$ cat src/rtl/operand_fetch.sv
// operand_fetch: register-read stage between the instruction decoder and execute.
//
// Holds the register file and a per-register busy scoreboard. A decoded
// instruction is issued one cycle after acceptance with its operand data
// resolved. An instruction that hits a busy register waits in a one-entry hold
// register until the producer writes back.
//
// Ports:
//   clock_i, reset_i          clock and synchronous active-high reset
//   flushBack_i               pipeline flush (drops held instruction, clears busy)
//   enable_i .. sRead_i       decoded instruction from the decoder
//   wbEnable_i/wbReg_i/Data_i writeback from execute
//   stall_o                   an instruction is held here; upstream must hold off
//   enable_o .. secData_o     issued instruction to execute

module operand_fetch #(
    parameter int unsigned DATA_WIDTH = 16,
    parameter int unsigned NUM_REGS   = 32
) (
    input  logic                  clock_i,
    input  logic                  reset_i,
    input  logic                  flushBack_i,
    input  logic                  enable_i,
    input  logic [6:0]            opcode_i,
    input  logic [1:0]            functionType_i,
    input  logic [4:0]            primOperand_i,
    input  logic [15:0]           secOperand_i,
    input  logic                  pRead_i,
    input  logic                  pWrite_i,
    input  logic                  sRead_i,
    input  logic                  wbEnable_i,
    input  logic [4:0]            wbReg_i,
    input  logic [DATA_WIDTH-1:0] wbData_i,
    output logic                  stall_o,
    output logic                  enable_o,
    output logic [6:0]            opcode_o,
    output logic [1:0]            functionType_o,
    output logic [4:0]            primOperand_o,
    output logic                  pWrite_o,
    output logic [DATA_WIDTH-1:0] primData_o,
    output logic [DATA_WIDTH-1:0] secData_o
);

    // Register file and scoreboard
    logic [DATA_WIDTH-1:0] regs_q [NUM_REGS];
    logic [DATA_WIDTH-1:0] regs_d [NUM_REGS];
    logic [NUM_REGS-1:0]   busy_q, busy_d;

    // Hold register
    logic        hold_valid_q, hold_valid_d;
    logic [6:0]  hold_opcode_q, hold_opcode_d;
    logic [1:0]  hold_ftype_q, hold_ftype_d;
    logic [4:0]  hold_prim_q, hold_prim_d;
    logic [15:0] hold_sec_q, hold_sec_d;
    logic        hold_pread_q, hold_pread_d;
    logic        hold_pwrite_q, hold_pwrite_d;
    logic        hold_sread_q, hold_sread_d;

    // Issue outputs
    logic                  enable_q, enable_d;
    logic [6:0]            opcode_q, opcode_d;
    logic [1:0]            ftype_q, ftype_d;
    logic [4:0]            prim_q, prim_d;
    logic                  pwrite_q, pwrite_d;
    logic [DATA_WIDTH-1:0] prim_data_q, prim_data_d;
    logic [DATA_WIDTH-1:0] sec_data_q, sec_data_d;

    // Candidate instruction
    logic                  cand_valid;
    logic [6:0]            cand_opcode;
    logic [1:0]            cand_ftype;
    logic [4:0]            cand_prim;
    logic [15:0]           cand_sec;
    logic                  cand_pread, cand_pwrite, cand_sread;
    logic [NUM_REGS-1:0]   wb_mask, busy_eff;
    logic                  hazard, issue;
    logic [DATA_WIDTH-1:0] prim_rd, sec_rd;

    always_comb begin
        // The held instruction has priority; enable_i is ignored while holding.
        cand_valid  = hold_valid_q | enable_i;
        cand_opcode = hold_valid_q ? hold_opcode_q : opcode_i;
        cand_ftype  = hold_valid_q ? hold_ftype_q  : functionType_i;
        cand_prim   = hold_valid_q ? hold_prim_q   : primOperand_i;
        cand_sec    = hold_valid_q ? hold_sec_q    : secOperand_i;
        cand_pread  = hold_valid_q ? hold_pread_q  : pRead_i;
        cand_pwrite = hold_valid_q ? hold_pwrite_q : pWrite_i;
        cand_sread  = hold_valid_q ? hold_sread_q  : sRead_i;

        // A writeback landing this cycle resolves the dependency immediately.
        wb_mask = '0;
        if (wbEnable_i) wb_mask[wbReg_i] = 1'b1;
        busy_eff = busy_q & ~wb_mask;

        hazard = (cand_pread  & busy_eff[cand_prim])
               | (cand_sread  & busy_eff[cand_sec[4:0]])
               | (cand_pwrite & busy_eff[cand_prim]);
        issue  = cand_valid & ~hazard & ~flushBack_i;

        // Operand reads with writeback bypass
        prim_rd = (wbEnable_i && wbReg_i == cand_prim) ? wbData_i : regs_q[cand_prim];
        sec_rd  = (wbEnable_i && wbReg_i == cand_sec[4:0]) ? wbData_i
                                                           : regs_q[cand_sec[4:0]];

        // Register file: writeback always lands, even during a flush.
        for (int i = 0; i < NUM_REGS; i++) regs_d[i] = regs_q[i];
        if (wbEnable_i) regs_d[wbReg_i] = wbData_i;

        // Scoreboard: clear on writeback, then set on issue so a new producer wins.
        busy_d = busy_q & ~wb_mask;
        if (issue && cand_pwrite) busy_d[cand_prim] = 1'b1;
        if (flushBack_i) busy_d = '0;

        // Hold register
        hold_valid_d  = 1'b0;
        hold_opcode_d = hold_opcode_q;
        hold_ftype_d  = hold_ftype_q;
        hold_prim_d   = hold_prim_q;
        hold_sec_d    = hold_sec_q;
        hold_pread_d  = hold_pread_q;
        hold_pwrite_d = hold_pwrite_q;
        hold_sread_d  = hold_sread_q;
        if (!flushBack_i && cand_valid && hazard) begin
            hold_valid_d = 1'b1;
            if (!hold_valid_q) begin
                hold_opcode_d = opcode_i;
                hold_ftype_d  = functionType_i;
                hold_prim_d   = primOperand_i;
                hold_sec_d    = secOperand_i;
                hold_pread_d  = pRead_i;
                hold_pwrite_d = pWrite_i;
                hold_sread_d  = sRead_i;
            end
        end

        // Issue outputs keep their last values when nothing issues.
        enable_d    = issue;
        opcode_d    = opcode_q;
        ftype_d     = ftype_q;
        prim_d      = prim_q;
        pwrite_d    = pwrite_q;
        prim_data_d = prim_data_q;
        sec_data_d  = sec_data_q;
        if (issue) begin
            opcode_d    = cand_opcode;
            ftype_d     = cand_ftype;
            prim_d      = cand_prim;
            pwrite_d    = cand_pwrite;
            prim_data_d = cand_pread ? prim_rd : '0;
            sec_data_d  = cand_sread ? sec_rd : DATA_WIDTH'(cand_sec);
        end
    end

    always_ff @(posedge clock_i) begin
        if (reset_i) begin
            for (int i = 0; i < NUM_REGS; i++) regs_q[i] <= '0;
            busy_q        <= '0;
            hold_valid_q  <= 1'b0;
            hold_opcode_q <= '0;
            hold_ftype_q  <= '0;
            hold_prim_q   <= '0;
            hold_sec_q    <= '0;
            hold_pread_q  <= 1'b0;
            hold_pwrite_q <= 1'b0;
            hold_sread_q  <= 1'b0;
            enable_q      <= 1'b0;
            opcode_q      <= '0;
            ftype_q       <= '0;
            prim_q        <= '0;
            pwrite_q      <= 1'b0;
            prim_data_q   <= '0;
            sec_data_q    <= '0;
        end else begin
            for (int i = 0; i < NUM_REGS; i++) regs_q[i] <= regs_d[i];
            busy_q        <= busy_d;
            hold_valid_q  <= hold_valid_d;
            hold_opcode_q <= hold_opcode_d;
            hold_ftype_q  <= hold_ftype_d;
            hold_prim_q   <= hold_prim_d;
            hold_sec_q    <= hold_sec_d;
            hold_pread_q  <= hold_pread_d;
            hold_pwrite_q <= hold_pwrite_d;
            hold_sread_q  <= hold_sread_d;
            enable_q      <= enable_d;
            opcode_q      <= opcode_d;
            ftype_q       <= ftype_d;
            prim_q        <= prim_d;
            pwrite_q      <= pwrite_d;
            prim_data_q   <= prim_data_d;
            sec_data_q    <= sec_data_d;
        end
    end

    assign stall_o        = hold_valid_q;
    assign enable_o       = enable_q;
    assign opcode_o       = opcode_q;
    assign functionType_o = ftype_q;
    assign primOperand_o  = prim_q;
    assign pWrite_o       = pwrite_q;
    assign primData_o     = prim_data_q;
    assign secData_o      = sec_data_q;

endmodule
$ cat config.mk
export PLATFORM = ihp-sg13g2
export DESIGN_NAME = operand_fetch
export DESIGN_NICKNAME = d
export VERILOG_FILES = /design/src/rtl/operand_fetch.sv
export SDC_FILE = /design/constraint.sdc
export NUM_CORES = 2
export LEC_CHECK = 0
export BUFFER_PORTS_ARGS = -buffer_cell sg13g2_buf_4
export CORE_AREA = 18 18 352 355
export DETAILED_ROUTE_END_ITERATION = 16
export DIE_AREA = 0 0 370 373
export PLACE_DENSITY_LB_ADDON = 0.12
export SLEW_MARGIN = 20
export SYNTH_ARGS = -nofsm -noshare
export SYNTH_HDL_FRONTEND = slang
export SYNTH_SLANG_ARGS = --single-unit
$ cat constraint.sdc
create_clock -name clock_i -period 3 [get_ports clock_i]
set_clock_uncertainty 0.05 [all_clocks]
set_input_delay 0.6 -clock clock_i [delete_from_list [all_inputs] [get_ports clock_i]]
set_output_delay 0.6 -clock clock_i [all_outputs]
set_load 0.01 [all_outputs]
==> flow_summary.yaml <==
route:
  wl_metal4_um: 19600
  first_pass_iters: 5
  drc: 0
  ant_nets: 0
  dr.first_iter.drc_count: 3215
  viasPerCell: 6.91
  wl_per_cell_um: 39.1
  dr_total_vias: 34300
  wl_metal3_um: 89400
  wl_metal2_um: 83300
  wl_um: 194000
layout:
  layout-drive-gt1-share_pct: 6.65
  antenna_cells: 0
  nets: 5023
  area.growth.synth_to_final_pct: 16.7
  fin_util_pct: 71.0
synthesis:
  synth_cell_types: 35
  synth_top_area_share_pct: 45.4
  postSynthCellCount: 3966
  ys_seq_elements: 626
  avgSynthCellArea_um2: 17.0
  muxShareOfSynthArea_pct: 17.4
  yosys-top-cells-area: "dfrbpq_1 (45%), mux4_1 (13%), nand2_1 (12%)"
  yosys-top-cells-count: "nand2_1 (1157), dfrbpq_1 (626), a21oi_1 (583), buf_1 (304), mux4_1 (232)"
  ys_warn_count: 1
  synth.most_common_cell: "nand2_1"
  ys.flop_type: "dfrbpq_1"
  synth_comb_area_leader: "simple AND/OR/NAND/NOR gates"
  synth_simple_gate_area_share_pct: 19.3
  synth-xor-area-share_pct: 0.215
  syn_area_mm2: 0.0675
  yosysSeqAreaShare_pct: 45.4
  synth.largest_area_cell: "dfrbpq_1"
  synth_compound_area_share_pct: 11.0
power_and_ir_drop:
  p_leak_nw: 2430
  ir_drop_v: 0.0135
  power_density_mw_per_mm2: 259
  fin_total_pwr_mw: 20.4
worst_setup_path:
  cp_max_fo: 8
  critPathMaxStageDelay_ps: 390
  slowest_stage: "mux2_1"
  crit_required_ps: 3180
  crit_type: "reg -> reg"
  crit_chain: "buf_1, buf_1, buf_1, mux2_1, buf_2, buf_2, buf_2, nand2_1, a21oi_1, o21ai_1, a21oi_1, a221oi_1, nor2_1, mux2_1"
  startpoint_type: "flip-flop"
  arrival_ps: 2940
  critPathCaptureType: "flip-flop"
flow_run:
  drv_cap: 0
grt:
  grt_max_degree: 17
  antenna_found_initial: 0
  grt_pass1_wl_um: 275000
  grt_usage_pct: 17.9
  grt_pass1_vias: 32600
  gr-total-overflow: 0
cts:
  holdBufCountCts: 0
  numCtsBuffers: 96
  cts_root_buffer: "buf_16"
  tritoncts: "done"
  numClockSinks: 626
  cts.reportedPaths.clkPinSlew_ps: 30
  cts-htree-levels: 4
  worstSkewPairLatency_ps: 350
  clock_path_buffers: 3
sta:
  setup_violations: 0
  rsz0062_at_grt: "false"
  min_period_ps: 2760
  fin_setup_tns_ps: 0
  fin_crit_sh_pct: 92.1
  drv_fanout: 1
  slew_violations: 0
  relSlewSlack_pct: 68.9
  hold_viol_final: 0
  max_freq_ghz: 0.362
  tightest_slew_ps: 779
floorplanning:
  tap_cells: 0
  die_w_um: 370
  die_h_um: 373
  core_mm2: 0.111
  fp.dieArea_mm2: 0.138
  initial_core_util_pct: 60.9
  num_rows: 88
  io_pins: 108
run_status:
  outcome: "finished with violations"
  violations: "max-fanout violations"
place:
  dp_hpwl_um: 151000
  gp_congestion: 0.646
  portBuffers: 107
worst_hold_path:
  worstHoldPathType: "reg -> reg"
state kept, by name, indices dropped and copies added, names as in the netlist, 2 cells and up:
register and count:
primData_o 16, hold_opcode_q 7, regs_q 512, hold_sec_q 16, opcode_o 7, busy_q 32, hold_ftype_q 2, functionType_o 2
secData_o 16, hold_prim_q 5, primOperand_o 5
routing by layer:
metal	share of wire, %	global-route usage [%]	up-vias
Metal3	46	29.5	2121
Metal4	10	2.64	131
Metal2	43	40.6	16200
Metal1	-	-	15800
Metal5	1.0	0.344	-
kinds of logic (layout without fill, tap and decap cells):
kind of cell | count (synthesis) | after routing
and+or+nand+nor | 1665 | 1665
AOI/OAI and AO/OA | 789 | 789
DFF | 626 | 626
buffers and inverters | 481 | 854
muxes | 394 | 394
xor gates and xnor gates | 10 | 10
other | 1 | 626
timing repair:
item,in CTS,in global routing
gates resized for setup,0,2
setup buffers,0,3
endpoints found under the setup margin,0,8
through the flow:
step	hold WS [ps]	std cells	worst slack, ps	instance area (µm²)
global placement	239	4862	208	74300
detailed placement	247	4863	119	74300
floorplan	217	4591	673	72100
finish	256	4964	238	78800
global route	267	4964	12.6	78800
CTS	254	4961	229	78800
power breakdown:
group          internal, mW  switching (mW)
sequential             11.4          0.0395
combinational         0.708           0.883
clock                  4.74            2.62
layout make-up:
type | instances | area [µm²]
multi-input cells | 2858 | 32400
fillers | 5092 | 32200
flip-flops and latches | 626 | 30700
repair buffers | 742 | 6710
tie cells | 626 | 4540
clock buffers | 98 | 4450
inverters | 14 | 76.2
layout by cell type, fill, tap and decap left out, types with 99 or more instances in the layout:
cell,n
buf_1,514
dfrbpq_1,626
nand3_1,161
buf_16,99
buf_4,123
mux4_1,232
o21ai_1,101
mux2_1,162
nand2_1,1157
tiehi,626
nor2b_1,125
a21oi_1,583
critical path, delay by kind of cell, from the launching register on:
family,cells,cell delay (ps)
AO/OA/AOI/OAI,4,610
AND/OR/NAND/NOR,2,150
multiplexers,2,510
flip-flops,1,280
buffers and inverters,6,1010
worst paths after layout:
check                                  from  depth (start not counted)  slack, ps                        end
hold / removal    secData_o[5]$_SDFFE_PP0P_                          2        260  secData_o[5]$_SDFFE_PP0P_
setup reg to reg         stall_o$_SDFF_PP0_                         14        240  secData_o[4]$_SDFFE_PP0P_
setup / recovery         stall_o$_SDFF_PP0_                         14        240  secData_o[4]$_SDFFE_PP0P_
hold reg to reg   secData_o[5]$_SDFFE_PP0P_                          2        260  secData_o[5]$_SDFFE_PP0P_
Note: power is estimated with default switching activity, not from simulation.
